<file path="config.mk">
export PLATFORM = asap7
export DESIGN_NAME = dig_fx_enable_gen
export DESIGN_NICKNAME = d
export VERILOG_FILES = /design/src/rtl/dig_fxgen_pkg.sv /design/src/rtl/dig_fxgen_channel.sv /design/src/rtl/dig_fx_enable_gen.sv
export SDC_FILE = /design/constraint.sdc
export NUM_CORES = 1
export LEC_CHECK = 0
export ABC_AREA = 1
export BUFFER_PORTS_ARGS = -buffer_cell BUFx2_ASAP7_75t_R
export CAP_MARGIN = 20
export CORE_ASPECT_RATIO = 1.4
export CORE_MARGIN = 1.5
export CORE_UTILIZATION = 55
export CORNER = TC
export CTS_BUF_LIST = BUFx8_ASAP7_75t_R
export DETAILED_ROUTE_END_ITERATION = 10
export PLACE_DENSITY = 0.75
export RECOVER_POWER = 100
export SYNTH_ARGS = -nofsm -noshare
export SYNTH_HDL_FRONTEND = slang
export SYNTH_SLANG_ARGS = --single-unit
</file>
<file path="constraint.sdc">
# times in ps, capacitances in fF
create_clock -name cin -period 560 [get_ports cin]
set_input_delay 28 -clock cin [delete_from_list [all_inputs] [get_ports cin]]
set_output_delay 28 -clock cin [all_outputs]
set_load 2 [all_outputs]
</file>
<file path="src/rtl/dig_fxgen_pkg.sv">
// Shared types and helpers for the dig_fx_enable_gen clock-enable synthesizer.
package dig_fxgen_pkg;

    // Widest ratio the legality helper handles; channel ratios are zero-extended into it.
    localparam int RATIO_WIDTH_MAX = 16;

    typedef enum logic {
        IDLE  = 1'b0,
        APPLY = 1'b1
    } fsm_state_t;

    typedef logic [RATIO_WIDTH_MAX-1:0] ratio_t;

    function automatic logic ratio_legal(input ratio_t m, input ratio_t d);
        return (m != '0) && (d != '0) && (m <= d);
    endfunction

endpackage

</file>
<file path="src/rtl/dig_fxgen_channel.sv">
// One enable channel: phase accumulator, M/D registers, lock counter and,
// when DIG_FXGEN_CFX_EN is defined, a square-wave toggle flop.
module dig_fxgen_channel
    import dig_fxgen_pkg::*;
#(
    parameter int RATIO_WIDTH    = 6,
    parameter int CLKFX_MULTIPLY = 1,
    parameter int CLKFX_DIVIDE   = 2,
    parameter int LOCK_CYCLES    = 8
) (
    input  logic                   cin,
    input  logic                   rst,
    input  logic                   load,
    input  logic [RATIO_WIDTH-1:0] load_mul,
    input  logic [RATIO_WIDTH-1:0] load_div,
    output logic                   cout,
`ifdef DIG_FXGEN_CFX_EN
    output logic                   cfx,
`endif
    output logic                   locked
);

    localparam int CNT_W = $clog2(LOCK_CYCLES + 1);

    logic [RATIO_WIDTH:0]   acc;
    logic [RATIO_WIDTH:0]   sum;
    logic [RATIO_WIDTH-1:0] mul_q;
    logic [RATIO_WIDTH-1:0] div_q;
    logic [CNT_W-1:0]       lock_cnt;

    // acc < D and M <= D keep the sum below 2*D, so one extra bit is enough.
    always_comb begin
        sum = acc + {1'b0, mul_q};
    end

    always_ff @(posedge cin) begin
        if (rst) begin
            acc      <= '0;
            mul_q    <= RATIO_WIDTH'(CLKFX_MULTIPLY);
            div_q    <= RATIO_WIDTH'(CLKFX_DIVIDE);
            cout     <= 1'b0;
            lock_cnt <= CNT_W'(LOCK_CYCLES);
            locked   <= 1'b0;
        end else if (load) begin
            acc      <= '0;
            mul_q    <= load_mul;
            div_q    <= load_div;
            cout     <= 1'b0;
            lock_cnt <= CNT_W'(LOCK_CYCLES);
            locked   <= 1'b0;
        end else begin
            if (sum >= {1'b0, div_q}) begin
                acc  <= sum - {1'b0, div_q};
                cout <= 1'b1;
            end else begin
                acc  <= sum;
                cout <= 1'b0;
            end
            if (lock_cnt != '0) begin
                lock_cnt <= lock_cnt - 1'b1;
            end
            locked <= (lock_cnt == '0);
        end
    end

`ifdef DIG_FXGEN_CFX_EN
    always_ff @(posedge cin) begin
        if (rst || load) begin
            cfx <= 1'b0;
        end else begin
            cfx <= cfx ^ cout;
        end
    end
`endif

endmodule

</file>
<file path="src/rtl/dig_fx_enable_gen.sv">
// Multi-channel M/D clock-enable synthesizer with a valid/ready ratio reload port.
// Optional per-channel square-wave output enabled by DIG_FXGEN_CFX_EN.
module dig_fx_enable_gen
    import dig_fxgen_pkg::*;
#(
    parameter int CHANNELS       = 2,
    parameter int RATIO_WIDTH    = 6,
    parameter int CLKFX_MULTIPLY = 1,
    parameter int CLKFX_DIVIDE   = 2,
    parameter int LOCK_CYCLES    = 8
) (
    input  logic                   cin,
    input  logic                   rst,
    input  logic                   cfg_valid,
    output logic                   cfg_ready,
    input  logic [2:0]             cfg_ch,
    input  logic [RATIO_WIDTH-1:0] cfg_mul,
    input  logic [RATIO_WIDTH-1:0] cfg_div,
    output logic                   cfg_err,
    output logic [CHANNELS-1:0]    cout,
`ifdef DIG_FXGEN_CFX_EN
    output logic [CHANNELS-1:0]    cfx,
`endif
    output logic [CHANNELS-1:0]    locked
);

    // Handshake: a request transfers on a rising edge where cfg_valid && cfg_ready;
    // the payload is sampled on that edge only and ready then drops for the APPLY cycle.
    fsm_state_t             state;
    fsm_state_t             state_next;
    logic                   accept;
    logic                   apply_ok;
    logic                   ready_q;
    logic                   err_q;
    logic [2:0]             req_ch;
    logic [RATIO_WIDTH-1:0] req_mul;
    logic [RATIO_WIDTH-1:0] req_div;
    logic                   req_legal;
    logic [CHANNELS-1:0]    load;

    assign cfg_ready = ready_q;
    assign cfg_err   = err_q;
    assign req_legal = (32'(req_ch) < 32'(CHANNELS))
                    && ratio_legal(ratio_t'(req_mul), ratio_t'(req_div));

    always_comb begin
        state_next = state;
        accept     = 1'b0;
        apply_ok   = 1'b0;
        case (state)
            IDLE: begin
                if (cfg_valid && cfg_ready) begin
                    accept     = 1'b1;
                    state_next = APPLY;
                end
            end
            APPLY: begin
                apply_ok   = req_legal;
                state_next = IDLE;
            end
            default: state_next = IDLE;
        endcase
    end

    always_ff @(posedge cin) begin
        if (rst) begin
            state   <= IDLE;
            ready_q <= 1'b0;
            err_q   <= 1'b0;
            req_ch  <= '0;
            req_mul <= '0;
            req_div <= '0;
        end else begin
            state   <= state_next;
            ready_q <= (state_next == IDLE);
            err_q   <= (state == APPLY) && !apply_ok;
            if (accept) begin
                req_ch  <= cfg_ch;
                req_mul <= cfg_mul;
                req_div <= cfg_div;
            end
        end
    end

    for (genvar i = 0; i < CHANNELS; i++) begin : g_ch
        assign load[i] = apply_ok && (req_ch == 3'(i));

        dig_fxgen_channel #(
            .RATIO_WIDTH    (RATIO_WIDTH),
            .CLKFX_MULTIPLY (CLKFX_MULTIPLY),
            .CLKFX_DIVIDE   (CLKFX_DIVIDE),
            .LOCK_CYCLES    (LOCK_CYCLES)
        ) u_channel (
            .cin      (cin),
            .rst      (rst),
            .load     (load[i]),
            .load_mul (req_mul),
            .load_div (req_div),
            .cout     (cout[i]),
`ifdef DIG_FXGEN_CFX_EN
            .cfx      (cfx[i]),
`endif
            .locked   (locked[i])
        );
    end

endmodule
</file>
<file path="asap7_excerpts/config.mk">
# Excerpt of asap7/config.mk
# A value set with ?= is a default, which the design's own settings replace.
export DONT_USE_CELLS          = *x1p*_ASAP7* *xp*_ASAP7*
export DONT_USE_CELLS          += SDF* ICG*
export MIN_ROUTING_LAYER       ?= M2
export MIN_CLK_ROUTING_LAYER   ?= M4
export MAX_ROUTING_LAYER       ?= M7
</file>
<file path="asap7_excerpts/tech.lef">
# Excerpt of asap7/lef/asap7_tech_1x_201209.lef
LAYER M2
  TYPE ROUTING ;
  DIRECTION HORIZONTAL ;
  WIDTH 0.018 ;
  PITCH 0.045 0.036 ;
END M2
LAYER M3
  TYPE ROUTING ;
  DIRECTION VERTICAL ;
  PITCH 0.036 ;
  WIDTH 0.018 ;
END M3
LAYER M4
  TYPE ROUTING ;
  DIRECTION HORIZONTAL ;
  PITCH 0.048 ;
  WIDTH 0.024 ;
END M4
LAYER M5
  TYPE ROUTING ;
  DIRECTION VERTICAL ;
  PITCH 0.048 ;
  WIDTH 0.024 ;
END M5
LAYER M6
  TYPE ROUTING ;
  DIRECTION HORIZONTAL ;
  PITCH 0.064 ;
  WIDTH 0.032 ;
END M6
LAYER M7
  TYPE ROUTING ;
  DIRECTION VERTICAL ;
  PITCH 0.064 ;
  WIDTH 0.032 ;
  TYPE ROUTING ;
  DIRECTION VERTICAL ;
END M7
# Excerpt of asap7/lef/asap7sc7p5t_28_R_1x_220121a.lef
SITE asap7sc7p5t
  CLASS CORE ;
  SIZE 0.054 BY 0.270 ;
END asap7sc7p5t
</file>
<file path="asap7_excerpts/setRC.tcl">
# Excerpt of asap7/setRC.tcl
# kohm/um and fF/um, for estimates until the routed wires are extracted.
set_layer_rc -layer M2 -resistance 4.62311E-02 -capacitance 1.84542E-01
set_layer_rc -layer M3 -resistance 3.63251E-02 -capacitance 1.53955E-01
set_layer_rc -layer M4 -resistance 2.03083E-02 -capacitance 1.89434E-01
set_layer_rc -layer M5 -resistance 1.93005E-02 -capacitance 1.71593E-01
set_layer_rc -layer M6 -resistance 1.18619E-02 -capacitance 1.76146E-01
set_layer_rc -layer M7 -resistance 1.25311E-02 -capacitance 1.47030E-01
set_wire_rc -signal -resistance 3.23151E-02 -capacitance 1.73323E-01
set_wire_rc -clock -resistance 5.13971E-02 -capacitance 1.44549E-01
</file>
<file path="asap7_excerpts/cells.lib">
/* Parts of the Liberty data used for synthesis and timing (excerpt, values as in the source). It
   holds, for a selection of cell families, the type with the most instances after synthesis (run
   1). Some cells of the worst setup path after synthesis (run 1) are included. Delay tables are
   given for some arcs of that path, cut to the rows and columns near its slews and loads. Where
   several tables fit an arc's edges, the slowest sets its delay; tables that set no delay on this
   path are left out. Units and nominal conditions, the same in each file, are given once.
   Everything else is left out. */
/* asap7/lib/NLDM/asap7sc7p5t_AO_RVT_TT_nldm_211120.lib.gz */
library (asap7sc7p5t_AO_RVT_TT_nldm_211120) {
  delay_model : table_lookup;
  capacitive_load_unit (1,ff);
  leakage_power_unit : "1pW";
  time_unit : "1ps";
  voltage_unit : "1V";
  nom_temperature : 25;
  nom_voltage : 0.7;
  operating_conditions (PVT_0P7V_25C) {
    process : 1;
    temperature : 25;
    voltage : 0.7;
  }
  cell (AOI21x1_ASAP7_75t_R) {
    area : 0.11664;
    leakage_power () {
      value : 126.959;
    }
    pin (Y) {
      direction : output;
      function : "(!A1 * !B) + (!A2 * !B)";
      max_capacitance : 23.04;
    }
    pin (A1) {
      direction : input;
      capacitance : 1.11252;
      rise_capacitance : 1.09883;
      fall_capacitance : 1.11252;
    }
    pin (A2) {
      direction : input;
      capacitance : 0.963289;
      rise_capacitance : 0.963289;
      fall_capacitance : 0.962465;
    }
    pin (B) {
      direction : input;
      capacitance : 1.13437;
      rise_capacitance : 1.13437;
      fall_capacitance : 1.1324;
    }
  }
}
/* asap7/lib/NLDM/asap7sc7p5t_INVBUF_RVT_TT_nldm_220122.lib.gz */
library (asap7sc7p5t_INVBUF_RVT_TT_nldm_211120) {
  lu_table_template (delay_template_7x7_x1) {
    variable_1 : input_net_transition;
    variable_2 : total_output_net_capacitance;
  }
  cell (INVx1_ASAP7_75t_R) {
    area : 0.04374;
    leakage_power () {
      value : 51.1588;
    }
    pin (Y) {
      direction : output;
      function : "!A";
      max_capacitance : 46.08;
      timing () {
        related_pin : "A";
        timing_sense : negative_unate;
        timing_type : combinational;
        cell_rise (delay_template_7x7_x1) {
          index_1 ("20, 40");
          index_2 ("0.72, 1.44, 2.88, 5.76");
          values ( \
            "11.5932, 15.2686, 21.1646, 32.4575", \
            "15.6899, 20.6986, 28.2361, 39.9619" \
          );
        }
      }
    }
    pin (A) {
      direction : input;
      capacitance : 0.619928;
      rise_capacitance : 0.619928;
      fall_capacitance : 0.619647;
    }
  }
}
/* asap7/lib/NLDM/asap7sc7p5t_OA_RVT_TT_nldm_211120.lib.gz */
library (asap7sc7p5t_OA_RVT_TT_nldm_211120) {
  lu_table_template (delay_template_7x7_x1) {
    variable_1 : input_net_transition;
    variable_2 : total_output_net_capacitance;
  }
  cell (OAI21x1_ASAP7_75t_R) {
    area : 0.11664;
    pin (Y) {
      direction : output;
      function : "(!A1 * !A2) + (!B)";
      max_capacitance : 46.08;
      timing () {
        related_pin : "A2";
        timing_sense : negative_unate;
        timing_type : combinational;
        cell_rise (delay_template_7x7_x1) {
          index_1 ("10, 20");
          index_2 ("2.88, 5.76, 11.52");
          values ( \
            "20.1832, 31.3675, 53.6559", \
            "22.8561, 34.0502, 56.3046" \
          );
        }
      }
    }
    pin (A1) {
      direction : input;
      capacitance : 1.1124;
      rise_capacitance : 1.1124;
      fall_capacitance : 1.09705;
    }
    pin (A2) {
      direction : input;
      capacitance : 0.952497;
      rise_capacitance : 0.952497;
      fall_capacitance : 0.952422;
    }
    pin (B) {
      direction : input;
      capacitance : 1.25069;
      rise_capacitance : 1.24855;
      fall_capacitance : 1.25069;
    }
  }
}
/* asap7/lib/NLDM/asap7sc7p5t_SEQ_RVT_TT_nldm_220123.lib */
library (asap7sc7p5t_SEQ_RVT_TT_nldm_220123) {
  lu_table_template (delay_template_7x7) {
    variable_1 : input_net_transition;
    variable_2 : total_output_net_capacitance;
  }
  cell (DFFHQNx1_ASAP7_75t_R) {
    area : 0.2916;
    leakage_power () {
      value : 229.737;
    }
    pin (QN) {
      direction : output;
      function : "IQN";
      max_capacitance : 46.08;
      timing () {
        related_pin : "CLK";
        timing_sense : non_unate;
        timing_type : rising_edge;
        cell_fall (delay_template_7x7) {
          index_1 ("5, 10");
          index_2 ("2.88, 5.76");
          values ( \
            "58.9449, 71.3712", \
            "60.6831, 73.1098" \
          );
        }
      }
    }
    pin (CLK) {
      direction : input;
      capacitance : 0.474736;
      rise_capacitance : 0.474467;
      fall_capacitance : 0.474736;
    }
    pin (D) {
      direction : input;
      capacitance : 0.558822;
      rise_capacitance : 0.558822;
      fall_capacitance : 0.555706;
    }
    ff (IQN,IQNN) {
      clocked_on : "CLK";
      next_state : "!D";
    }
  }
}
/* asap7/lib/NLDM/asap7sc7p5t_SIMPLE_RVT_TT_nldm_211120.lib.gz */
library (asap7sc7p5t_SIMPLE_RVT_TT_nldm_211120) {
  lu_table_template (delay_template_7x7_x1) {
    variable_1 : input_net_transition;
    variable_2 : total_output_net_capacitance;
  }
  cell (FAx1_ASAP7_75t_R) {
    area : 0.20412;
    pin (CON) {
      direction : output;
      function : "(!A * !B) + (!A * !CI) + (!B * !CI)";
      max_capacitance : 46.08;
      timing () {
        related_pin : "B";
        timing_sense : negative_unate;
        timing_type : combinational;
        when : "(!A * CI)";
        cell_rise (delay_template_7x7_x1) {
          index_1 ("20, 40, 80");
          index_2 ("0.72, 1.44");
          values ( \
            "25.1712, 31.0582", \
            "31.3969, 37.3889", \
            "40.8673, 48.7859" \
          );
        }
      }
      timing () {
        related_pin : "CI";
        timing_sense : negative_unate;
        timing_type : combinational;
        when : "(A * !B)";
        cell_fall (delay_template_7x7_x1) {
          index_1 ("40, 80");
          index_2 ("1.44, 2.88");
          values ( \
            "29.6789, 38.1638", \
            "38.7484, 50.0536" \
          );
        }
      }
      timing () {
        related_pin : "CI";
        timing_sense : negative_unate;
        timing_type : combinational;
        when : "(!A * B)";
        cell_rise (delay_template_7x7_x1) {
          index_1 ("20, 40");
          index_2 ("1.44, 2.88, 5.76");
          values ( \
            "28.9828, 40.3977, 63.193", \
            "35.5839, 47.0042, 69.6555" \
          );
        }
      }
    }
    pin (SN) {
      direction : output;
      function : "(A * B * !CI) + (A * !B * CI) + (!A * B * CI) + (!A * !B * !CI)";
      max_capacitance : 46.08;
    }
    pin (A) {
      direction : input;
      capacitance : 1.82696;
      rise_capacitance : 1.82329;
      fall_capacitance : 1.82696;
    }
    pin (B) {
      direction : input;
      capacitance : 1.99671;
      rise_capacitance : 1.99586;
      fall_capacitance : 1.99671;
    }
    pin (CI) {
      direction : input;
      capacitance : 1.49446;
      rise_capacitance : 1.4923;
      fall_capacitance : 1.49446;
    }
  }
  cell (NAND2x1_ASAP7_75t_R) {
    area : 0.08748;
    leakage_power () {
      value : 91.2355;
    }
    pin (Y) {
      direction : output;
      function : "(!A) + (!B)";
      max_capacitance : 46.08;
    }
    pin (A) {
      direction : input;
      capacitance : 0.990183;
      rise_capacitance : 0.990183;
      fall_capacitance : 0.953971;
    }
    pin (B) {
      direction : input;
      capacitance : 0.990331;
      rise_capacitance : 0.988843;
      fall_capacitance : 0.990331;
    }
  }
  cell (NOR2x1_ASAP7_75t_R) {
    area : 0.08748;
    pin (Y) {
      direction : output;
      function : "(!A * !B)";
      max_capacitance : 46.08;
      timing () {
        related_pin : "A";
        timing_sense : negative_unate;
        timing_type : combinational;
        cell_rise (delay_template_7x7_x1) {
          index_1 ("20, 40");
          index_2 ("0.72, 1.44");
          values ( \
            "13.4771, 16.6966", \
            "16.7342, 20.6124" \
          );
        }
      }
    }
    pin (A) {
      direction : input;
      capacitance : 1.00136;
      rise_capacitance : 0.963743;
      fall_capacitance : 1.00136;
    }
    pin (B) {
      direction : input;
      capacitance : 1.01718;
      rise_capacitance : 1.01718;
      fall_capacitance : 1.01471;
    }
  }
}
</file>
* Word-level counts from Yosys, hierarchy flattened *
Index checks and enable logic that the tools add are counted.
Widths: inputs -> output; s select.

storage, ports and cells
  output and inout bits = 6
  word-level logic and storage cells = 56
  register bits = 68

cells by class
  order comparisons = 4
  reductions and logical operators = 17
  equality and inequality tests = 1
  multiplexer cells = 8
  bitwise logic cells = 2
  add/subtract/negate cells = 6

operator list
  operator             count
  $add 7x6->7          2
  $ge 7x6->1           2
  $mux 7               2
  $sub 7x6->7          2
  $reduce_bool 6->1    2
  $logic_not 4->1      2
  $reduce_bool 4->1    2
  $sub 4x1->4 const B  2
  $logic_and 1x1->1    7
  $le 6x6->1           1
  $mux 1               5
  $reduce_or 2->1      2
  $eq 3x1->1 const B   1
  $logic_not 3->1      1
  $lt 3x2->1 const B   1
  $not 1->1            2
  $pmux 1 s2           1
  $logic_not 1->1      1

* Longest topological paths before layout *
Gate-level depths: netlist (run 1).

  word-level depth = 7
  mapped depth = 13

* Hierarchy *
A second synthesis (run 1) with hierarchy kept.

second synthesis, totals
  cells, all modules = 510
  area, all modules = 66.135 sq um

modules (own cells, without submodules)
  module             sequential area each (sq um)  times used  area each (sq um)  cells each
  dig_fxgen_channel  7.290                         2           26.069             203
  dig_fx_enable_gen  5.249                         1           13.997             104

* Least setup slack after synthesis (run 1) *
Ideal clock, no wire load.

  kind = reg2reg
  from = reg g_ch[1].u_channel.mul_q[1]
  to = reg g_ch[1].u_channel.cout
  path buffers = 0
  stages on the path, launching flop included = 12
  arrival time = 418.6 ps
  clock period less this slack = 439.5 ps
  required time = 539.1 ps
  setup time = 20.9 ps
  setup slack = 120.5 ps
  path through = DFFHQNx1 > INVx1 > FAx1 > FAx1 > INVx1 > FAx1 > FAx1 > OAI21x1 > INVx1 > OAI21x1 > NOR2x2 > NOR2x1

on the way
  longest elaborated chain between the ends = 3

RTL lines
  element                 line                     RTL
  start, declared         dig_fxgen_channel.sv:27  logic [RATIO_WIDTH-1:0] mul_q;
  start signal, assigned  dig_fxgen_channel.sv:39  mul_q <= RATIO_WIDTH'(CLKFX_MULTIPLY);
  start signal, assigned  dig_fxgen_channel.sv:46  mul_q <= load_mul;
  $add 7x6->7             dig_fxgen_channel.sv:33  sum = acc + {1'b0, mul_q};
  $ge 7x6->1              dig_fxgen_channel.sv:52  if (sum >= {1'b0, div_q}) begin
  $mux 1                  dig_fxgen_channel.sv:52
  end signal, assigned    dig_fxgen_channel.sv:41  cout <= 1'b0;
  end signal, assigned    dig_fxgen_channel.sv:54  cout <= 1'b1;
  end signal, assigned    dig_fxgen_channel.sv:57  cout <= 1'b0;
  end, declared           dig_fxgen_channel.sv:16  output logic cout,

Every way passes these cells.
A chain may end at the register's enable or synchronous reset.

* Worst setup path after layout (run 1) *
  from = reg g_ch[0].u_channel.mul_q[1]
  to = reg g_ch[0].u_channel.acc[5]

on the way
  longest elaborated chain between the ends = 3
  elaborated cells between the ends (all ways) = 4
  classes of those cells = 2 x add/sub; 1 x order compare; 1 x mux

RTL lines
  element                                    line                                              RTL
  start, declared                            dig_fxgen_channel.sv:27
  start signal, assigned                     dig_fxgen_channel.sv:39
  start signal, assigned                     dig_fxgen_channel.sv:46
  $add 7x6->7 (*)                            dig_fxgen_channel.sv:33
  $sub 7x6->7 or $ge 7x6->1 (tied branches)  dig_fxgen_channel.sv:53, dig_fxgen_channel.sv:52
  $mux 7 (*)                                 dig_fxgen_channel.sv:52
  end signal, assigned                       dig_fxgen_channel.sv:53                           acc <= sum - {1'b0, div_q};
  end signal, assigned                       dig_fxgen_channel.sv:56                           acc <= sum;
  end, declared                              dig_fxgen_channel.sv:25                           logic [RATIO_WIDTH:0] acc;

Mark *: on every way between the ends. The rest lies on a longest branch, timed or not.

* The excerpt's cells in the synthesized netlist (run 1) *
cells by type
  cell type                      count  area of all instances (sq um)
  DFFHQNx1                       68     19.829
  INVx1                          59     2.581
  NAND2x1                        58     5.074
  AOI21x1                        55     6.415
  OAI21x1                        39     4.549
  NOR2x1                         24     2.100
  FAx1                           8      1.633
  types not in the excerpt (25)  149    18.138
  total                          460    60.317

* Slew, load and delay along the worst setup path after synthesis (run 1) *
Ideal clock, no wire load.

start of the path
  kind = reg2reg
  clock arrival at the launching flip-flop = 0.0 ps

arc by arc
  cell type  timing arc  edge in and out  slew at the input (ps)  fanout  load capacitance (fF)  arc delay (ps)  arrival at the output (ps)
  DFFHQNx1   CLK->QN     rise->fall       0.0                     4       3.55                   60.1            60.1
  INVx1      A->Y        fall->rise       39.2                    2       2.81                   27.6            87.7
  FAx1       A->SN       rise->fall       33.2                    2       2.62                   81.5            169.2
  FAx1       B->CON      fall->rise       60.0                    1       0.62                   35.2            204.3
  INVx1      A->Y        rise->fall       43.2                    1       1.49                   18.6            222.9
  FAx1       CI->CON     fall->rise       20.4                    3       2.54                   37.8            260.7
  FAx1       CI->CON     rise->fall       63.7                    2       2.06                   39.4            300.1
  OAI21x1    A1->Y       fall->rise       48.6                    3       2.53                   30.6            330.8
  INVx1      A->Y        rise->fall       37.5                    1       0.95                   14.3            345.1
  OAI21x1    A2->Y       fall->rise       15.5                    7       7.37                   39.0            384.1
  NOR2x2     B->Y        rise->fall       70.7                    2       2.00                   21.3            405.4
  NOR2x1     A->Y        fall->rise       22.6                    1       0.56                   13.2            418.6

end of the path
  arrival time = 418.6 ps
  required time = 539.1 ps
  setup slack = 120.5 ps

==> qor.csv, run 1 <==
metric,value,unit
cp_slowest_stage_delay,86,ps
syn_nets,486,
hold_path.class,in -> reg,
ys_types,32,
drv_slew,0,
synth.area.top_cells,"DFFHQNx1 33%, AOI21x1 11%, NAND2x1 8.4%",
yosys.area_share.xor_xnor,7.74,%
synth_comb_area_leader,compound AO/OA/AOI/OAI gates,
fillers,609,
root_buffer,BUFx8,
antenna_cells,0,
die-height,15.4,um
rows,45,
fp.dieW,11.9,um
grt_pass1_wl,1600,um
synth_seq_area_share,32.9,%
initial_utilization,56.4,%
fin_crit_sh,85.4,%
drtIter0Drc,33,
cts_inserted_buffers,9,
vias,3613,
crit_top_cell,FAx1,
track_usage,6.60,%
yosys_register_bits,68,
hpwl,752,um
ir_drop,0.00226,V
grt-ovfl-total,0,
io_pins,24,
cts_setup_buffers,0,
finalInstanceArea,66.1,sq um
min_period,478,ps
h-tree-depth,3,
multiInputGateArea,35.4,sq um
cp.buffers_inverters,2,
status,"finished, final reports clean",
slowest_stage,FAx1,
drv_cap,0,
grt_max_degree,29,
io_buffers,23,
cp-start-kind,flip-flop,
critical-path-top-delay-family,adder cells,
worst_pin_slew,191,ps
final_hold_viol_count,0,
drive_gt1_share,24.9,%
core,107,sq um
drt_wl_total,924,um
maxSlewHeadroom,40.3,%
dr.pass1.iters,3,
post-route-drc-count,0,
grt_pass1_vias,3617,
syn_to_final_growth,9.52,%
yosysTopAreaCell,DFFHQNx1,
syn-cell-area,60.3,sq um
worst_setup_path_end_kind,flip-flop,
cp.arrival,526,ps
crit_type,reg -> reg,
synth.top_cell.area_share,32.9,%
powerDensity,9410,nW/um^2
finClkSkew,2.71,ps
gp_congestion,0.525,
finalSetupTns,0,ps
nets,520,
die_area,182,sq um
ant_nets,0,
synth_cells,460,
insertion_delay,53,ps
cts.clk_slew.worst_paths,15,ps
tritoncts,built,
cts.path.max_buffers,2,
clock_sinks,68,
synthSimpleGateAreaFrac,22.8,%
p_leak,54.5,nW
register_area,19.8,sq um
critPathMaxFanout,7,
rsz0062_at_grt,no,
yosysWarnings,1,
placed_cell_area,63.1,sq um
viasPerCell,6.14,
syn_area_per_cell,0.131,sq um
fmax,2.09,GHz
setup_violations,0,
synth-compound-area-share,25.5,%
wire_per_inst,1.57,um
synthAdderAreaFrac,2.92,%
path_cells,"INVx1, FAx1, FAx1, INVx1, FAx1, FAx1, MAJx2, OAI21x1, NOR2x1, NOR2x1, NOR2x2",
required,608,ps
-- state kept, by name, indices dropped and copies added (netlist names) --
register and count:
cfg_err 1, g_ch.u_channel.cout 2, g_ch.u_channel.locked 2, req_div 6, g_ch.u_channel.lock_cnt 8, g_ch.u_channel.div_q 12
req_mul 6, g_ch.u_channel.mul_q 12, g_ch.u_channel.acc 14, cfg_ready 1, req_ch 3, state 1
-- worst min-delay path, stage by stage --
cell and delay, ps:
BUFx2 15, BUFx2 17, AO22x1 18
-- layout make-up --
| type | instances | area share (%) |
|---|---|---|
| timing repair buffer | 38 | 4.19 |
| tap | 90 | 3.97 |
| inverter | 71 | 4.94 |
| clock buffer | 11 | 2.91 |
| clock inverter | 4 | 0.309 |
| multi-input combinational | 306 | 53.7 |
| sequential | 68 | 30.0 |
-- cells in the mapped netlist (all sizes together) --
cell type / n
BUF: 15
NOR2: 29
NAND3: 10
AOI22: 5
OAI22: 2
XNOR2: 5
OAI21: 39
AOI211: 2
FA: 8
OA21: 4
OR4: 2
AO22: 18
AO21: 3
MAJ: 1
NAND2: 65
AND3: 12
OR2: 5
INV: 71
DFFHQN: 68
AND2: 17
AOI21: 55
XOR2: 24
-- what timing repair did --
item / in CTS / in global routing
gates resized for setup: 0 / 0
setup endpoints to repair: 0 / 0
hold buffers: 15 / 0
endpoints found under the hold margin: 15 / 0
-- cells by family after synthesis --
family,Yosys count
AND/OR/NAND/NOR,140
buffers and inverters,86
flip-flops,68
XOR/XNOR,29
AO/OA/AOI/OAI,128
adder cells (fa/ha/maj),9
-- stage by stage --
stage	utilization, %	setup slack [ps]	hold slack (ps)	total power [W]	std cells
global route	61.8	55.0	10.6	0.000644	588
finish	61.8	81.9	12.4	0.000621	588
CTS	62.0	78.6	10.9	0.000625	588
global placement	59.0	88.4	51.6	0.000502	558
floorplan	-	120	35.1	0.000483	460
detailed placement	59.0	83.6	51.8	0.000507	558
-- per-layer routing --
layer  routed length (um)  share of wire [%]  vias to the layer above  track usage [%]
M6                      0                  0                        0                0
M4                     43                4.7                       19             1.80
M5                     22                2.4                        0             1.96
M2                    348                 38                     1974             13.2
M1                      -                  -                     1528                -
M3                    510                 55                       92             14.7
M7                      0                  0                        -                0
-- power by group --
| group | leakage (nW) | switching [W] | internal (W) | total [W] |
|---|---|---|---|---|
| registers | 15.1 | 0.0000232 | 0.000183 | 0.000206 |
| clock network | 2.78 | 0.0000508 | 0.0000678 | 0.000119 |
| logic | 36.6 | 0.000167 | 0.000130 | 0.000297 |
-- cell usage in the layout (no fill, tap or decap), drive strengths merged --
cell type,netlist,layout
INV,71,75
DFFHQN,68,68
NAND2,65,65
AOI21,55,55
BUF,15,49
OAI21,39,39
NOR2,29,29
XOR2,24,24
AO22,18,18
AND2,17,17
AND3,12,12
NAND3,10,10
FA,8,8
AOI22,5,5
XNOR2,5,5
OR2,5,5
OA21,4,4
AO21,3,3
OR4,2,2
OAI22,2,2
AOI211,2,2
MAJ,1,1
-- worst paths after layout --
kind                            cells after the start                            end  slack (ps)                          start
worst min register to register                      1  g_ch[1].u_channel.lock_cnt[3]          54  g_ch[1].u_channel.lock_cnt[3]
worst min-delay path                                3                     req_mul[0]          12                     cfg_mul[0]
worst max register to register                     11       g_ch[0].u_channel.acc[5]          82     g_ch[0].u_channel.mul_q[1]
worst max-delay path                               11       g_ch[0].u_channel.acc[5]          82     g_ch[0].u_channel.mul_q[1]
Power figures use the tool's default switching activity.
==> run 2, diff against run 1 <==
--- a/config.mk
+++ b/config.mk
@@ -10,11 +10,10 @@
 export CAP_MARGIN = 20
 export CORE_ASPECT_RATIO = 1.4
 export CORE_MARGIN = 1.5
-export CORE_UTILIZATION = 55
+export CORE_UTILIZATION = 45
 export CORNER = TC
 export CTS_BUF_LIST = BUFx8_ASAP7_75t_R
 export DETAILED_ROUTE_END_ITERATION = 10
-export PLACE_DENSITY = 0.75
 export RECOVER_POWER = 100
 export SYNTH_ARGS = -nofsm -noshare
 export SYNTH_HDL_FRONTEND = slang
==> run 2 against run 1 <==
Compared with the run above: non-clock buffer count did not move; routed wire length is 3.4% higher; sequential power hardly changed; clock skew is 0.35 ps higher; global-route usage shrank 0.88 points; first-iteration DRC count grew 58%; critical path depth stayed put; clock power about the same; utilization is 11 points lower; cell count rose by 1.9%; critical endpoint unchanged; largest power group unchanged.
==> qor.csv, run 2 (synthesis results as in run 1) <==
metric,value,unit,change
insertion_delay,53,ps,about the same
ant_nets,0,,unchanged
cp.arrival,526,ps,about the same
initial_utilization,46.0,%,-10 points
antenna_cells,0,,unchanged
maxSlewHeadroom,44.9,%,+4.6 points
fmax,2.09,GHz,-0.20%
powerDensity,9310,nW/um^2,-1.1%
worst_setup_path_end_kind,flip-flop,,
cts.clk_slew.worst_paths,15,ps,about the same
drtIter0Drc,52,,+58%
p_leak,54.4,nW,about the same
syn_to_final_growth,10.0,%,
grt_max_degree,29,,unchanged
drv_slew,0,,unchanged
final_hold_viol_count,0,,unchanged
rows,50,,+11%
final_common_cell,DFFHQNx1,,
finClkSkew,3.05,ps,+0.346 ps
finalHoldWorstSlack,11.4,ps,-1.01 ps
postLayoutCoreUtil,50.6,%,-11 points
fp.dieW,12.8,um,+7.9%
cts_inserted_buffers,9,,unchanged
drive_gt1_share,25.1,%,+0.15 points
drv_cap,0,,unchanged
cts.path.max_buffers,2,,unchanged
io_buffers,23,,unchanged
critPathMaxFanout,7,,unchanged
grt-ovfl-total,0,,unchanged
fin_crit_sh,85.5,%,+0.17 points
status,"finished, final reports clean",,
grt_pass1_vias,3563,,-1.5%
finalSetupTns,0,ps,unchanged
clock_sinks,68,,unchanged
wire_per_inst,1.59,um,+1.5%
required,607,ps,about the same
io_pins,24,,unchanged
final_cell_mix,"68 x DFFHQNx1, 65 x INVx1, 60 x NAND2x1",,
hpwl,783,um,+4.1%
min_period,479,ps,+0.964 ps
h-tree-depth,3,,unchanged
tritoncts,built,,
place_ws,79.6,ps,-4.05 ps
ir_drop,0.00226,V,about the same
root_buffer,BUFx8,,
crit_type,reg -> reg,,
cts_setup_buffers,0,,unchanged
viasPerCell,5.98,,-2.7%
worst_pin_slew,176,ps,-14.8 ps
gp_congestion,0.517,,-1.6%
top_register,g_ch.u_channel.acc,,
die_area,213,sq um,+17%
rsz0062_at_grt,no,,
cp-startpoint,g_ch[0].u_channel.mul_q[1],,
grt_pass1_wl,1610,um,+0.63%
top_regs,"g_ch.u_channel.acc (14), g_ch.u_channel.div_q (12), g_ch.u_channel.mul_q (12)",,
cp-start-kind,flip-flop,,
track_usage,5.71,%,-0.88 points
largest_reg_flops,14,,unchanged
reg2reg_from,g_ch[0].u_channel.mul_q[1],,
post-route-drc-count,0,,unchanged
min_from,cfg_ch[0],,
setup_slack,80.9,ps,-0.964 ps
dr.pass1.iters,3,,unchanged
hold_path.class,in -> reg,,
nets,520,,unchanged
vias,3583,,-0.83%
core,131,sq um,+23%
die-height,16.7,um,+8.5%
drt_wl_total,955,um,+3.4%
setup_violations,0,,unchanged
## run 2: path summary, 6_finish.rpt
path                                                       to  slack (ps)  depth (start not counted)
worst max register to register       g_ch[0].u_channel.acc[5]          81                         11
worst min-delay path                                req_ch[0]          11                          3
worst min register to register  g_ch[0].u_channel.lock_cnt[3]          54                          1
worst max-delay path                 g_ch[0].u_channel.acc[5]          81                         11
## run 2: power breakdown
part / switching, W / total [W] / internal [W]
Sequential: 0.0000233 / 0.000206 / 0.000183
Combinational: 0.000165 / 0.000295 / 0.000130
Clock: 0.0000534 / 0.000117 / 0.0000637
## run 2: repair_timing
item                                   4_1_cts  5_1_grt
resized for setup                            0        0
hold buffers                                15        0
endpoints found under the hold margin       15        0
## run 2: critical path, cell delays in order (launching register included)
cell,delay (ps)
DFFHQNx1,73
INVx1,32
FAx1,85
FAx1,41
INVx1,20
FAx1,40
FAx1,49
MAJx2,40
OAI21x1,38
NOR2x1,22
NOR2x1,20
NOR2x2,13
## run 2: cell type report
class                           count  area (sq um)
Fill cell                         719          64.9
Multi-Input combinational cell    306          35.4
Sequential cell                    68          19.8
Inverter                           71          3.27
Tap cell                          100          2.92
Timing Repair Buffer               38          2.77
Clock buffer                       10          1.75
Clock inverter                      6         0.379
## run 2: stage by stage
| step | cells | area [sq um] | power (W) |
|---|---|---|---|
| floorplan | 460 | 60.3 | 0.000483 |
| global placement | 568 | 63.4 | 0.000504 |
| detailed placement | 568 | 63.4 | 0.000506 |
| CTS | 599 | 66.6 | 0.000623 |
| global route | 599 | 66.4 | 0.000642 |
| finish | 599 | 66.4 | 0.000617 |
## run 2: per-layer routing
layer  routed length [um]  global-route usage (%)  up-vias
M6                      0                       0        0
M5                     21                    1.64        0
M2                    386                    11.9     1963
M4                     34                    1.54       18
M1                      -                       -     1530
M7                      0                       0        -
M3                    512                    12.4       72
==> run 3, diff against run 2 <==
--- a/config.mk
+++ b/config.mk
@@ -6,9 +6,9 @@
 export NUM_CORES = 1
 export LEC_CHECK = 0
 export ABC_AREA = 1
+export ABC_CLOCK_PERIOD_IN_PS = 620
 export BUFFER_PORTS_ARGS = -buffer_cell BUFx2_ASAP7_75t_R
 export CAP_MARGIN = 20
-export CORE_ASPECT_RATIO = 1.4
 export CORE_MARGIN = 1.5
 export CORE_UTILIZATION = 45
 export CORNER = TC
==> constraint.sdc (replaced) <==
# times in ps, capacitances in fF
create_clock -name cin -period 620 [get_ports cin]
set_input_delay 31 -clock cin [delete_from_list [all_inputs] [get_ports cin]]
set_output_delay 31 -clock cin [all_outputs]
set_load 2 [all_outputs]
==> run 3 against run 2 <==
Compared with the run above: first-iteration DRC count down 29%; flip-flop and latch count unchanged; fmax decreased by 0.19%; clock skew fell by 0.079 ps; power fell by 8.8%; global-route usage increased by 0.082 points; sequential power is 9.7% lower; via count up 0.78%; cell area down 0.57%; sequential share of layout area is 0.17 points higher; critical path type unchanged; largest cell class unchanged; highest routed layer unchanged.
==> qor.csv, run 3 (synthesis results as in run 1) <==
metric,value,unit,change
finalInstanceArea,66.0,sq um,-0.57%
fin_crit_sh,77.4,%,-8.1 points
powerDensity,8530,nW/um^2,-8.3%
crit_top_cell,FAx1,,
grt_pass1_wl,1590,um,-0.87%
nets,520,,unchanged
viasPerCell,6.19,,+3.5%
tritoncts,built,,
worst_pin_slew,182,ps,+6.18 ps
finalHoldWorstSlack,13.9,ps,+2.45 ps
io_buffers,23,,unchanged
worst-r2r-setup-slack,140,ps,+59 ps
setup_violations,0,,unchanged
topRoutingLayerUsed,M5,,
grt_max_degree,29,,unchanged
die_area,212,sq um,-0.46%
worst_setup_path_end_kind,flip-flop,,
track_usage,5.80,%,+0.082 points
placed_cell_area,62.9,sq um,-0.74%
drive_gt1_share,25.5,%,+0.40 points
hold_path.class,in -> reg,,
place_ws,141,ps,+61.2 ps
postLayoutCoreUtil,50.3,%,-0.22 points
cp-start-kind,flip-flop,,
hpwl,771,um,-1.5%
slowest_stage,FAx1,,
cp-startpoint,g_ch[0].u_channel.mul_q[1],,
maxSlewHeadroom,43.0,%,-1.9 points
antenna_cells,0,,unchanged
grt_pass1_vias,3504,,-1.7%
rr_worst_depth,11,,unchanged
cts_inserted_buffers,9,,unchanged
r2r-end,g_ch[0].u_channel.acc[5],,
finClkSkew,2.97,ps,-0.0792 ps
ant_nets,0,,unchanged
ir_drop,0.00320,V,+42%
required,669,ps,+61 ps
fp.dieW,14.6,um,+14%
post-route-drc-count,0,,unchanged
crit_type,reg -> reg,,
vias,3611,,+0.78%
min_period,480,ps,+0.932 ps
status,"finished, final reports clean",,
critPathMaxFanout,7,,unchanged
setup_slack,140,ps,+59.1 ps
root_buffer,BUFx8,,
final_common_cell,DFFHQNx1,,
rsz0062_at_grt,no,,
drv_slew,0,,unchanged
fillers,714,,-0.70%
drt_wl_total,942,um,-1.4%
final_hold_viol_count,0,,unchanged
grt-ovfl-total,0,,unchanged
die-height,14.6,um,-13%
crit_end,g_ch[0].u_channel.acc[5],,
wl_m4,53,um,+56%
wl_m3,444,um,-13%
cts.path.max_buffers,2,,unchanged
io_pins,24,,unchanged
dr.pass1.iters,2,,-1
initial_utilization,46.0,%,+0.061 points
drv_cap,0,,unchanged
largest_reg_flops,14,,unchanged
fmax,2.08,GHz,-0.19%
syn_to_final_growth,9.38,%,
top_register,g_ch.u_channel.acc,,
rows,42,,-16%
reg2reg_from,g_ch[0].u_channel.mul_q[1],,
h-tree-depth,3,,unchanged
cts_setup_buffers,0,,unchanged
final_cell_mix,"68 x DFFHQNx1, 63 x INVx1, 60 x NAND2x1",,
cts.clk_slew.worst_paths,16,ps,about the same
core,131,sq um,-0.13%
p_leak,54.6,nW,+0.28%
gp_congestion,0.517,,about the same
drtIter0Drc,37,,-29%
insertion_delay,53,ps,about the same
wirelength_m2,424,um,+9.8%
cp_slowest_stage_delay,85,ps,about the same
top_regs,"g_ch.u_channel.acc (14), g_ch.u_channel.div_q (12), g_ch.u_channel.mul_q (12)",,
wire_per_inst,1.62,um,+1.3%
path_cells,"INVx1, FAx1, FAx1, INVx1, FAx1, FAx1, MAJx2, OAI21x1, NOR2x1, NOR2x1, NOR2x2",,
cp.arrival,529,ps,+2 ps
clock_sinks,68,,unchanged
finalSetupTns,0,ps,unchanged
==> run 3: changes by cell type in the layout (fill, tap and decap cells not counted) <==
cell	previous run	this run
INVx3	5	6
INVx5	0	1
INVx1	65	63
==> run 3: how the worst min path moves through the flow <==
stage                                             start                             to  slack [ps]  cells past startpoint
after global placement    g_ch[0].u_channel.lock_cnt[3]  g_ch[0].u_channel.lock_cnt[3]          54                      1
final                                        cfg_div[0]                     req_div[0]          14                      3
after floorplan                               cfg_ch[0]                      req_ch[0]          38                      1
after global routing                         cfg_mul[0]                     req_mul[0]          11                      3
after CTS                                     cfg_ch[1]                      req_ch[1]          12                      3
after detailed placement  g_ch[1].u_channel.lock_cnt[3]  g_ch[1].u_channel.lock_cnt[3]          54                      1
==> run 3: metrics by stage <==
stage | cells | total power (W)
final | 583 | 0.000563
after CTS | 583 | 0.000567
after global placement | 552 | 0.000455
after detailed placement | 552 | 0.000458
after global routing | 583 | 0.000584
after floorplan | 460 | 0.000436
==> run 3: final cells by class <==
cell class	count	area, sq um	share of cell area (%)
clock inverters	6	0.467	0.707
repair buffers	38	2.77	4.20
well taps	84	2.45	3.71
flip-flops and latches	68	19.8	30.1
inverters	71	3.27	4.95
clock buffers	10	1.75	2.65
multi-input cells	306	35.4	53.7
==> run 3: layer usage <==
layer	up-vias	global-route usage, %
M4	26	1.79
M3	106	11.1
M7	-	0
M6	0	0
M2	1948	13.5
M1	1531	-
M5	0	1.91
==> run 3: timing repair <==
action                                 in CTS  in global routing
hold buffers                               15                  0
endpoints found under the hold margin      15                  0
gates resized for setup                     0                  0
==> run 3: power breakdown <==
part | switching (W) | total [W] | internal (W)
registers | 0.0000212 | 0.000186 | 0.000165
logic | 0.000150 | 0.000267 | 0.000117
clock network | 0.0000513 | 0.000110 | 0.0000586
total | 0.000222 | 0.000563 | 0.000341
==> run 3: critical path: cells and delay by family (launching register included) <==
| family | cells | cell delay [ps] |
|---|---|---|
| DFF | 1 | 72 |
| AOI/OAI and AO/OA | 1 | 37 |
| adders and majority gates | 5 | 257 |
| buffers and inverters | 2 | 51 |
| and+or+nand+nor | 3 | 56 |
